**src/rtl/mem_port_arbiter_if.sv**
```systemverilog
// Signal bundle between the core's fetch/data ports, the arbiter and the shared memory bus.
// The master view belongs to the arbiter; the slave view is the core plus memory side.
interface mem_port_arbiter_if;
    logic        if_req;
    logic [31:0] if_addr;
    logic [31:0] if_rdata;
    logic        if_ready;
    logic        if_stall;

    logic        dm_read;
    logic [1:0]  dm_write;
    logic [31:0] dm_addr;
    logic [31:0] dm_wdata;
    logic [31:0] dm_rdata;
    logic        dm_ready;
    logic        dm_stall;

    logic        bus_req;
    logic        bus_we;
    logic [1:0]  bus_size;
    logic [31:0] bus_addr;
    logic [31:0] bus_wdata;
    logic [31:0] bus_rdata;
    logic        bus_ack;
    logic        bus_err;

    modport master (
        input  if_req, if_addr, dm_read, dm_write, dm_addr, dm_wdata, bus_rdata, bus_ack,
        output if_rdata, if_ready, if_stall, dm_rdata, dm_ready, dm_stall,
        output bus_req, bus_we, bus_size, bus_addr, bus_wdata, bus_err
    );

    modport slave (
        output if_req, if_addr, dm_read, dm_write, dm_addr, dm_wdata, bus_rdata, bus_ack,
        input  if_rdata, if_ready, if_stall, dm_rdata, dm_ready, dm_stall,
        input  bus_req, bus_we, bus_size, bus_addr, bus_wdata, bus_err
    );
endinterface

```
**src/rtl/mem_port_arbiter.sv**
```systemverilog
// Shares one memory bus between the instruction-fetch and data ports, one transaction
// at a time, with round-robin tie breaking and an ack timeout that returns a safe value.
module mem_port_arbiter #(
    parameter int unsigned TIMEOUT  = 255,
    parameter logic [31:0] NOP_INSN = 32'h0000_0013
) (
    input logic                 clk,
    input logic                 rst_n,
    mem_port_arbiter_if.master  port
);

    typedef enum logic [1:0] {IDLE, IF_WAIT, DM_WAIT} state_t;

    state_t     state;
    state_t     state_next;
    logic       last_dm;
    logic [7:0] wait_cnt;
    logic       dm_active;
    logic       if_elig;
    logic       dm_elig;
    logic       grant_if;
    logic       grant_dm;
    logic       finish;
    logic       timed_out;
    logic       last_wait;

    assign dm_active     = port.dm_read | (|port.dm_write);
    assign if_elig       = port.if_req & ~port.if_ready;
    assign dm_elig       = dm_active & ~port.dm_ready;
    assign port.if_stall = port.if_req & ~port.if_ready;
    assign port.dm_stall = dm_active & ~port.dm_ready;

    // wait_cnt holds the wait cycles already elapsed, so this flags the TIMEOUT-th one
    assign last_wait = (({1'b0, wait_cnt} + 9'd1) == 9'(TIMEOUT));

    always_ff @(posedge clk or negedge rst_n) begin
        if (!rst_n) begin
            state <= IDLE;
        end else begin
            state <= state_next;
        end
    end

    always_comb begin
        state_next = state;
        grant_if   = 1'b0;
        grant_dm   = 1'b0;
        finish     = 1'b0;
        timed_out  = 1'b0;
        case (state)
            IDLE: begin
                if (if_elig && (!dm_elig || last_dm)) begin
                    grant_if   = 1'b1;
                    state_next = IF_WAIT;
                end else if (dm_elig) begin
                    grant_dm   = 1'b1;
                    state_next = DM_WAIT;
                end
            end
            IF_WAIT, DM_WAIT: begin
                if (port.bus_ack) begin
                    finish     = 1'b1;
                    state_next = IDLE;
                end else if (last_wait) begin
                    finish     = 1'b1;
                    timed_out  = 1'b1;
                    state_next = IDLE;
                end
            end
            default: state_next = IDLE;
        endcase
    end

    always_ff @(posedge clk or negedge rst_n) begin
        if (!rst_n) begin
            port.bus_req   <= 1'b0;
            port.bus_we    <= 1'b0;
            port.bus_size  <= 2'b00;
            port.bus_addr  <= '0;
            port.bus_wdata <= '0;
            port.bus_err   <= 1'b0;
            port.if_rdata  <= '0;
            port.if_ready  <= 1'b0;
            port.dm_rdata  <= '0;
            port.dm_ready  <= 1'b0;
            last_dm        <= 1'b0;
            wait_cnt       <= '0;
        end else begin
            port.if_ready <= 1'b0;
            port.dm_ready <= 1'b0;

            if (grant_if || grant_dm) begin
                port.bus_req <= 1'b1;
                wait_cnt     <= '0;
            end else if (state != IDLE) begin
                wait_cnt <= wait_cnt + 8'd1;
            end

            // a nonzero MemWrite makes it a store regardless of MemRead
            if (grant_if) begin
                port.bus_we    <= 1'b0;
                port.bus_size  <= 2'b00;
                port.bus_addr  <= port.if_addr;
                port.bus_wdata <= '0;
            end else if (grant_dm) begin
                port.bus_we    <= |port.dm_write;
                port.bus_size  <= port.dm_write;
                port.bus_addr  <= port.dm_addr;
                port.bus_wdata <= port.dm_wdata;
            end

            if (finish) begin
                port.bus_req <= 1'b0;
                if (timed_out) begin
                    port.bus_err <= 1'b1;
                end else begin
                    last_dm <= (state == DM_WAIT);
                end
                if (state == IF_WAIT) begin
                    port.if_ready <= 1'b1;
                    port.if_rdata <= timed_out ? NOP_INSN : port.bus_rdata;
                end else begin
                    port.dm_ready <= 1'b1;
                    port.dm_rdata <= (timed_out || port.bus_we) ? '0 : port.bus_rdata;
                end
            end
        end
    end

endmodule
```
**src/flat_wrapper.sv**
```systemverilog
// flat-port wrapper written by rule: the top's interface ports become plain ports
module mem_port_arbiter_flat 
#(
    parameter int unsigned TIMEOUT  = 255,
    parameter logic [31:0] NOP_INSN = 32'h0000_0013
)
  (clk, rst_n, port_if_req, port_if_addr, port_dm_read, port_dm_write, port_dm_addr, port_dm_wdata, port_bus_rdata, port_bus_ack, port_if_rdata, port_if_ready, port_if_stall, port_dm_rdata, port_dm_ready, port_dm_stall, port_bus_req, port_bus_we, port_bus_size, port_bus_addr, port_bus_wdata, port_bus_err);
  mem_port_arbiter_if port_i ();
  input logic clk;
  input logic rst_n;
  input wire logic [$bits(port_i.if_req)-1:0] port_if_req;
  input wire logic [$bits(port_i.if_addr)-1:0] port_if_addr;
  input wire logic [$bits(port_i.dm_read)-1:0] port_dm_read;
  input wire logic [$bits(port_i.dm_write)-1:0] port_dm_write;
  input wire logic [$bits(port_i.dm_addr)-1:0] port_dm_addr;
  input wire logic [$bits(port_i.dm_wdata)-1:0] port_dm_wdata;
  input wire logic [$bits(port_i.bus_rdata)-1:0] port_bus_rdata;
  input wire logic [$bits(port_i.bus_ack)-1:0] port_bus_ack;
  output wire logic [$bits(port_i.if_rdata)-1:0] port_if_rdata;
  output wire logic [$bits(port_i.if_ready)-1:0] port_if_ready;
  output wire logic [$bits(port_i.if_stall)-1:0] port_if_stall;
  output wire logic [$bits(port_i.dm_rdata)-1:0] port_dm_rdata;
  output wire logic [$bits(port_i.dm_ready)-1:0] port_dm_ready;
  output wire logic [$bits(port_i.dm_stall)-1:0] port_dm_stall;
  output wire logic [$bits(port_i.bus_req)-1:0] port_bus_req;
  output wire logic [$bits(port_i.bus_we)-1:0] port_bus_we;
  output wire logic [$bits(port_i.bus_size)-1:0] port_bus_size;
  output wire logic [$bits(port_i.bus_addr)-1:0] port_bus_addr;
  output wire logic [$bits(port_i.bus_wdata)-1:0] port_bus_wdata;
  output wire logic [$bits(port_i.bus_err)-1:0] port_bus_err;
  assign port_i.if_req = port_if_req;
  assign port_i.if_addr = port_if_addr;
  assign port_i.dm_read = port_dm_read;
  assign port_i.dm_write = port_dm_write;
  assign port_i.dm_addr = port_dm_addr;
  assign port_i.dm_wdata = port_dm_wdata;
  assign port_i.bus_rdata = port_bus_rdata;
  assign port_i.bus_ack = port_bus_ack;
  assign port_if_rdata = port_i.if_rdata;
  assign port_if_ready = port_i.if_ready;
  assign port_if_stall = port_i.if_stall;
  assign port_dm_rdata = port_i.dm_rdata;
  assign port_dm_ready = port_i.dm_ready;
  assign port_dm_stall = port_i.dm_stall;
  assign port_bus_req = port_i.bus_req;
  assign port_bus_we = port_i.bus_we;
  assign port_bus_size = port_i.bus_size;
  assign port_bus_addr = port_i.bus_addr;
  assign port_bus_wdata = port_i.bus_wdata;
  assign port_bus_err = port_i.bus_err;
  mem_port_arbiter #(.TIMEOUT(TIMEOUT), .NOP_INSN(NOP_INSN)) u_core (.clk(clk), .rst_n(rst_n), .port(port_i));
endmodule
```
**config.mk**
```make
export PLATFORM = ihp-sg13g2
export DESIGN_NAME = mem_port_arbiter_flat
export DESIGN_NICKNAME = d
export VERILOG_FILES = /design/src/rtl/mem_port_arbiter_if.sv /design/src/rtl/mem_port_arbiter.sv /design/src/flat_wrapper.sv
export SDC_FILE = /design/constraint.sdc
export NUM_CORES = 1
export LEC_CHECK = 0
export BUFFER_PORTS_ARGS = -buffer_cell sg13g2_buf_4
export CORE_AREA = 18 18 184 187
export CTS_CLUSTER_SIZE = 8
export DETAILED_ROUTE_END_ITERATION = 10
export DIE_AREA = 0 0 202 205
export PLACE_DENSITY = 0.73
export SETUP_SLACK_MARGIN = 0.2
export SYNTH_ARGS = -nofsm -noshare
export SYNTH_HDL_FRONTEND = slang
export SYNTH_SLANG_ARGS = --single-unit
```
**constraint.sdc**
```tcl
create_clock -name clk -period 1.7 [get_ports clk]
set_input_delay 0.17 -clock clk [delete_from_list [all_inputs] [get_ports clk]]
set_output_delay 0.17 -clock clk [all_outputs]
set_load 0.1 [all_outputs]
```
* Word-level counts from Yosys, hierarchy flattened
Index checks and enable logic that the tools add are counted.
** Word-level totals
- Output and inout bits :: 137
- Memories kept :: 0
- Bits in latches :: 0
- Logic and storage cells :: 77
- ROM bits :: 0
- Bits in registers :: 146
- Input port bits :: 135
- RAM bits :: 0
** Operators by class
- Bitwise operators :: 7
- $add $sub $neg :: 2
- Reduce and logical (&&, ||, !) cells :: 17
- Shift-type cells :: 0
- $mul :: 0
- Magnitude comparators :: 0
- Div/mod/pow operators :: 0
- Equality and inequality tests :: 5
- Muxes and demuxes :: 33
** Operators by type and width (count)
- 2-to-1 mux 32 bit :: 6
- 2-to-1 mux 1 bit :: 18
- 2-to-1 mux 8 bit :: 2
- 2-to-1 mux 2 bit :: 6
- AND reduction 2 bit :: 5
- adder 8 x 1 -> 9 bit (second input constant) :: 1
- equality test 9 x 8 -> 1 bit (second input constant) :: 1
- adder 8 x 1 -> 8 bit (second input constant) :: 1
- nonzero test 2 bit :: 4
- inverter 1 bit :: 4
- case mux 2 bit (2 select lines) :: 1
- OR reduction 2 bit :: 2
- logical OR 1 bit :: 3
- != test 3 x 1 -> 1 bit (second input constant) :: 1
- != test 3 x 2 -> 1 bit (second input constant) :: 1
- AND 1 bit :: 2
- equality test 2 x 1 -> 1 bit (second input constant) :: 1
- equality test 2 bit (second input constant) :: 1
- zero test 2 bit :: 1
- logical AND 1 bit :: 1
- zero test 1 bit :: 1
- bitwise OR 1 bit :: 1

* Longest topological paths before layout
Gate-level depths: netlist of the first run.
- Depth after elaboration :: 11
- Mapped depth :: 8
- Mapped depth without buffers :: 5

* Worst setup path before layout of the first run
No wires, ideal clock.
- Path kind :: register -> register
- From :: reg, netlist name u_core.port.if_ready
- To :: reg, netlist name u_core.port.bus_size[0]
- Period minus slack after synthesis :: 1622 ps
- Arrival :: 1494 ps
- Library setup time :: 128 ps
- Stages on the path, launching flop included :: 9
- Path buffers :: 3
- Slack :: 78 ps
- Data required time :: 1572 ps
- Cells stage by stage :: dfrbpq_1 nand2b_1 inv_1 a21oi_1 buf_4 nor2_1 buf_2 buf_2 o21ai_1
** Between the ends
- Word-level cells in the longest chain between the ends :: 6
- Elaborated cells on any way between the ends :: 9
- Classes of those cells :: 5 x mux; 2 x bitwise; 2 x reduce/logical
** RTL lines
- inverter 1 bit (*)
- AND 1 bit (*)
- named net port_if_stall :: line flat_wrapper.sv:21 : output wire logic [$bits(port_i.if_stall)-1:0] port_if_stall;
- logical AND 1 bit (*) :: line mem_port_arbiter.sv:52 : if (if_elig && (!dm_elig || last_dm)) begin
- 2-to-1 mux 1 bit :: line mem_port_arbiter.sv:52
- 2-to-1 mux 1 bit :: line mem_port_arbiter.sv:50 : case (state)
- 2-to-1 mux 2 bit / nonzero test 2 bit (equally long branches)
Mark *: on every way through the listed nets, which the timed path passes. The rest lies on a longest branch.
A chain may end at the register's enable or synchronous reset.

* Worst setup path after layout of the first run
- From :: in port_dm_write[0]
- To :: reg, netlist name u_core.port.bus_addr[1]
** Between the ends
- Word-level cells in the longest chain between the ends :: 9
- Elaborated cells on any way between the ends :: 13
- Classes of those cells :: 6 x mux; 2 x bitwise; 5 x reduce/logical
** RTL lines
- start, declared :: line flat_wrapper.sv:14 : input wire logic [$bits(port_i.dm_write)-1:0] port_dm_write;
- OR reduction 2 bit (*) :: line mem_port_arbiter.sv:27 : assign dm_active = port.dm_read | (|port.dm_write);
- bitwise OR 1 bit (*) :: line mem_port_arbiter.sv:27
- AND 1 bit (*) :: line mem_port_arbiter.sv:29 : assign dm_elig = dm_active & ~port.dm_ready;
- zero test 1 bit :: line mem_port_arbiter.sv:52
- logical OR 1 bit :: line mem_port_arbiter.sv:52
- logical AND 1 bit :: line mem_port_arbiter.sv:52
- 2-to-1 mux 1 bit :: line mem_port_arbiter.sv:52
- 2-to-1 mux 1 bit :: line mem_port_arbiter.sv:50
- 2-to-1 mux 32 bit / nonzero test 2 bit (equally long branches)
Mark *: on every way between the ends. The rest lies on a longest branch, timed or not.

==> results.yml, run 1 <==
die:
  top_level_ports: 272
  initial_utilization: 0.440
  nWellTaps: 0
  core-area_um2: 27500
  rows: 44
  die_y_um: 205
  die-area_um2: 41400
  die_w_um: 202
synthesis:
  synth.most_common_cell: "o21ai_1"
  synth_nets: 871
  synth-seq-area-share: 0.591
  post_synth.cell_area_avg_um2: 16.5
  synthFlopType: "dfrbpq_1"
  synthTopCellsByCount: "o21ai_1, dfrbpq_1, inv_1, nand2_1, a21oi_1"
  syn-cell-area_um2: 12100
  ys_types: 30
  yosys.area.top_type: "dfrbpq_1"
  yosysTopAreaCellShare: 0.591
  syn-instance-count: 736
  ys_seq_elements: 146
  ys_top_cells_by_area: "dfrbpq_1, o21ai_1, nand2_1"
  yosysWarnings: 1
detailed_routing:
  post_drt_wl_per_cell_um: 29.3
  vias_per_cell: 5.78
  wl_metal4_um: 1960
  via_count: 6988
  drcViolationCount: 0
  wl_metal2_um: 20400
  maxUsedRoutingLayer: "Metal4"
  wl_metal3_um: 13000
  dr.first_iter.drc_count: 451
  ant_nets: 0
  finalWirelength_um: 35400
  dr.pass1.iters: 5
cts:
  cts_root_buffer: "buf_8"
  clk_pin_slew_ns: 0.03
  clockBufferDepth: 3
  h-tree-depth: 5
  numCtsBuffers: 49
  worstSkewPairLatency_ns: 0.37
  cts_tree: "built"
  clock-sinks: 146
grt:
  grt_pass1_vias: 7116
  grt.total_usage: 0.113
  grt_overflow_total: 0
  grt_first_pass_wirelength_um: 52700
  grt_max_degree: 17
  antenna_found_initial: 0
final_layout:
  n_fill_cell: 1258
  final_cell_area_um2: 19300
  regArea_um2: 7150
  multi_input_area_um2: 3780
  stdcell_count: 1209
  drive_gt1_frac: 0.281
  area_growth_pct: 59.6
  fin_nets: 1332
  insertedDiodeCount: 0
placed_design:
  gp_congestion: 0.557
  pre_cts_ws_ns: 0.250
  dp_hpwl_um: 25900
  dpl_cell_area_um2: 16200
  port_buffers: 271
  place_inst: 1052
worst_setup_path:
  worstPathCellList: "dlygate4sd3_1 > buf_4 > nor3_1 > o21ai_1 > buf_1 > a21oi_1 > o21ai_1"
  crit_arrival_ns: 1.66
  cp-end-kind: "register"
  cp_max_fo: 7
  cp_common_cell: "o21ai_1"
  crit_path_top_delay_cell: "dlygate4sd3_1"
  start_kind: "input port"
  crit_path_max_incr_delay_ns: 0.36
  crit_required_ns: 1.94
  crit_type: "in2reg"
power:
  p_int_mw: 12.2
  comb_power_share: 0.459
  power.switching_mw: 8.98
  ir_drop_mv: 11.6
  p_sw_frac: 0.424
  seq_power_share: 0.350
  clkPwrFrac: 0.191
  power.leakage_nw: 704
  powerDensity_nw_per_um2: 1100
sta:
  rsz0062_at_grt: "false"
  fin_skew_ns: 0.00673
  maxSlewHeadroom: 0.837
  finalHoldViolCount: 0
  min_period_over_period: 0.836
  fanout_violations: 1
  slew_viol_final: 0
  worst_slack_ns: 0.280
  layout_min_cycle_time_ns: 1.42
  setup_viol: 0
  max_freq_mhz: 704
  setup_tns_ns: 0
  holdWs_ns: 0.00935
  tightest_slew_ns: 0.409
job:
  maxCapViolations: 0
min_path:
  hold_class: "in2reg"
status:
  outcome: "finished with violations"
  violations: "max-fanout violations"
## per-layer routing
metal,vias up,track usage
Metal1,3452,-
Metal2,3312,0.323
Metal3,224,0.144
Metal4,0,0.00804
Metal5,-,0
## cells by family (layout without fill, tap and decap cells)
family / after synthesis / after routing / share of synthesized area
compound gates: 260 / 260 / 0.197
xor+xnor: 1 / 1 / 0.00120
buf+inv: 162 / 635 / 0.0975
flops: 146 / 146 / 0.591
simple gates: 167 / 167 / 0.114
## power groups by stage
| stage | Combinational [mW] | Clock [mW] | Sequential (mW) |
|---|---|---|---|
| floorplan | 2.12 | 0 | 12.1 |
| global placement | 9.43 | 0 | 7.41 |
| detailed placement | 9.49 | 0 | 7.42 |
| CTS | 9.68 | 4.05 | 7.40 |
| global route | 10.2 | 4.23 | 7.54 |
| finish | 9.73 | 4.05 | 7.42 |
## critical path: cells and delay by family
kind            cells  cell delay (ns)
compound gates      3             0.54
buf+inv             3             0.65
simple gates        1             0.31
## worst paths after layout
path / slack [ns] / startpoint / cells past startpoint / end
min: 0.009 / port_dm_addr[7] / 3 / u_core.port.bus_addr[7]
max reg2reg: 0.35 / u_core.state[1] / 5 / u_core.port.bus_wdata[11]
max in group asynchronous: 1.11 / rst_n / 4 / u_core.port.bus_addr[25]
min in group asynchronous: 0.12 / rst_n / 2 / u_core.port.bus_wdata[21]
min reg2reg: 0.30 / u_core.port.bus_addr[15] / 2 / u_core.port.bus_addr[15]
max: 0.28 / port_dm_write[0] / 7 / u_core.port.bus_addr[1]
## flip-flops by register name (all words and copies together), names as in the netlist, 2 cells and up
| signal | cells |
|---|---|
| u_core.port.bus_addr | 32 |
| u_core.port.bus_wdata | 32 |
| u_core.port.dm_rdata | 32 |
| u_core.port.if_rdata | 32 |
| u_core.wait_cnt | 8 |
| u_core.port.bus_size | 2 |
| u_core.state | 2 |
## layout make-up
cell class,count,share of cell area
sequential,146,0.370
timing repair buffer,465,0.322
multi-input combinational,428,0.195
clock buffer,49,0.0778
inverter,107,0.0304
clock inverter,14,0.00394
## cells in the final DEF (no fill, tap or decap), drive strengths merged
cell	count
nor3	2
nand3	5
a221oi	1
and2	33
dfrbpq	146
nand2b	4
or2	1
dlygate4sd3	94
o21ai	176
nand4	1
and4	2
nand2	101
nor2	10
xor2	1
nor2b	1
nand3b	2
a21o	3
nor4	2
a22oi	3
or3	3
buf	420
inv	121
a21oi	77
## stage by stage
stage / total power, mW / utilization
after floorplan: 14.2 / -
after global placement: 16.8 / 0.588
after detailed placement: 16.9 / 0.588
after CTS: 21.1 / 0.701
after global routing: 21.9 / 0.702
final: 21.2 / 0.702
## timing repair
| item | 4_1_cts | 5_1_grt |
|---|---|---|
| gates resized for setup | 0 | 4 |
| hold endpoints to repair | 124 | 1 |
| setup buffers | 0 | 0 |
| setup endpoints to repair | 0 | 15 |
| hold buffers | 93 | 1 |
No activity file was read; power rests on OpenSTA's default activity.
==> inputs of run 2 (changes only) <==
--- a/config.mk
+++ b/config.mk
@@ -10,7 +10,7 @@
 export CTS_CLUSTER_SIZE = 8
 export DETAILED_ROUTE_END_ITERATION = 10
 export DIE_AREA = 0 0 202 205
-export PLACE_DENSITY = 0.73
+export PLACE_DENSITY = 0.76
 export SETUP_SLACK_MARGIN = 0.2
 export SYNTH_ARGS = -nofsm -noshare
 export SYNTH_HDL_FRONTEND = slang
==> constraint.sdc (replaced) <==
create_clock -name clk -period 1.3 [get_ports clk]
set_input_delay 0.13 -clock clk [delete_from_list [all_inputs] [get_ports clk]]
set_output_delay 0.13 -clock clk [all_outputs]
set_load 0.1 [all_outputs]
==> run 2 against run 1 <==
The run still ends with max-fanout violations unresolved. Clock skew increased by 0.0077 ns. Flip-flop and latch count unchanged. Hold slack improved by 0.036 ns. Final cell count increased by 3.1%. Non-clock buffer count increased by 37. Largest cell class unchanged.
==> results.yml, run 2 (synthesis gave the netlist of run 1 again) <==
die:
  core-area_um2: 27500
  nWellTaps: 0
  top_level_ports: 272
  die_w_um: 202
  die_y_um: 205
  rows: 44
  initial_utilization: 0.440
  die-area_um2: 41400
final_layout:
  finish.utilization: 0.732
  area_growth_pct: 66.4
  final_cell_area_um2: 20200
  n_fill_cell: 1103
  regArea_um2: 7160
  insertedDiodeCount: 0
  final_common_cell: "buf_4"
  fin_nets: 1369
  drive_gt1_frac: 0.331
  multi_input_area_um2: 3820
  most-common-layout-cells: "buf_4, o21ai_1, dfrbpq_1"
cts:
  cts_tree: "built"
  cts_root_buffer: "buf_8"
  clk_pin_slew_ns: 0.03
  h-tree-depth: 5
  clock-sinks: 146
  worstSkewPairLatency_ns: 0.37
  clockBufferDepth: 3
  numCtsBuffers: 49
sta:
  worst_slack_ns: 0.204
  tightest_slew_ns: 0.253
  setup_viol: 0
  rsz0062_at_grt: "true"
  max_freq_mhz: 912
  setup_tns_ns: 0
  layout_min_cycle_time_ns: 1.10
  min_period_over_period: 0.843
  slew_viol_final: 0
  fanout_violations: 1
  fin_skew_ns: 0.0145
  maxSlewHeadroom: 0.899
  finalHoldViolCount: 0
status:
  violations: "max-fanout violations"
  outcome: "finished with violations"
detailed_routing:
  wl_metal4_um: 1820
  dr.first_iter.drc_count: 445
  wl_metal2_um: 20800
  via_count: 7074
  vias_per_cell: 5.68
  post_drt_wl_per_cell_um: 28.8
  finalWirelength_um: 35900
  drcViolationCount: 0
  ant_nets: 0
  wl_metal3_um: 13300
  dr.pass1.iters: 5
power:
  power_mw: 28.4
  power.leakage_nw: 697
  ir_drop_mv: 22.9
  powerDensity_nw_per_um2: 1410
placed_design:
  port_buffers: 271
  gp_congestion: 0.561
  pre_cts_ws_ns: 0.0335
  dpl_cell_area_um2: 16500
  dp_hpwl_um: 25700
worst_setup_path:
  crit_path_max_incr_delay_ns: 0.18
  crit_type: "reg2reg"
  start_kind: "register"
  cp-end-kind: "register"
  crit_arrival_ns: 1.33
  cp_common_cell: "o21ai_1"
  crit_required_ns: 1.54
  cp_max_fo: 8
  worstPathCellList: "nand3_1 > buf_1 > nor4_2 > o21ai_1 > inv_4 > buf_8 > o21ai_1"
  crit_path_top_delay_cell: "dfrbpq_1"
job:
  maxCapViolations: 0
grt:
  antenna_found_initial: 0
  grt_first_pass_wirelength_um: 53200
  grt_pass1_vias: 7155
  grt_max_degree: 17
  grt_overflow_total: 0
  grt.total_usage: 0.114
min_path:
  hold_class: "in2reg"
[run 2: cell types whose count changed in the layout (fill, tap and decap cells not counted), moves of 3 or more]
cell and delta:
dfrbpq_2 +5, nor2_1 -3, buf_8 +22, nor2_2 +3
buf_4 +7, a21oi_2 +3, dfrbpq_1 -5, buf_2 +27
buf_1 -24, a21oi_1 -3, dlygate4sd3_1 +5
[run 2: path summary, 6_finish.rpt]
path / cells after the start / end / from / slack [ns]
worst max register to register: 7 / u_core.port.if_rdata[28] / u_core.wait_cnt[4] / 0.20
worst min register to register: 2 / u_core.port.bus_addr[21] / u_core.port.bus_addr[21] / 0.29
worst max-delay path: 7 / u_core.port.if_rdata[28] / u_core.wait_cnt[4] / 0.20
min in group asynchronous: 2 / u_core.wait_cnt[7] / rst_n / 0.11
worst min-delay path: 4 / u_core.port.bus_addr[0] / port_if_addr[0] / 0.04
max in group asynchronous: 3 / u_core.port.dm_rdata[19] / rst_n / 0.83
[run 2: cell type report]
| type | instances | share of cell area |
|---|---|---|
| flip-flops and latches | 146 | 0.355 |
| repair buffers | 502 | 0.347 |
| multi-input cells | 428 | 0.189 |
| clock buffers | 49 | 0.0746 |
| inverters | 107 | 0.0294 |
| clock inverters | 14 | 0.00378 |
[run 2: critical path: cells and delay by family, from the launching register on]
kind                   cells  cell delay, ns
and+or+nand+nor            2            0.25
DFF                        1            0.18
buffers and inverters      3            0.29
AOI/OAI and AO/OA          2            0.23
[run 2: power by group]
part / internal, mW / switching, mW / total [mW]
clock: 3.68 / 1.64 / 5.32
combinational: 3.97 / 9.43 / 13.4
sequential: 8.90 / 0.822 / 9.72
total: 16.6 / 11.9 / 28.4
[run 2: timing repair]
action / in CTS / in global routing
hold buffers: 99 / 0
hold endpoints to repair: 132 / 0
resized for setup: 16 / 38
setup endpoints to repair: 129 / 120
pin swaps: 10 / 14
setup buffers: 16 / 12
[run 2: routing by layer]
layer | global-route usage | part of all wire | vias to the layer above
Metal3 | 0.149 | 0.37 | 249
Metal5 | 0 | 0 | -
Metal2 | 0.324 | 0.58 | 3306
Metal1 | - | - | 3519
Metal4 | 0.00532 | 0.051 | 0
[run 2: through the flow]
| step | instances | hold slack (ns) |
|---|---|---|
| 2_1_floorplan | 736 | 0.226 |
| 3_3_place_gp | 1056 | 0.284 |
| 3_5_place_dp | 1056 | 0.288 |
| 4_1_cts | 1234 | 0.0245 |
| 5_1_grt | 1246 | 0.0158 |
| 6_report | 1246 | 0.0449 |
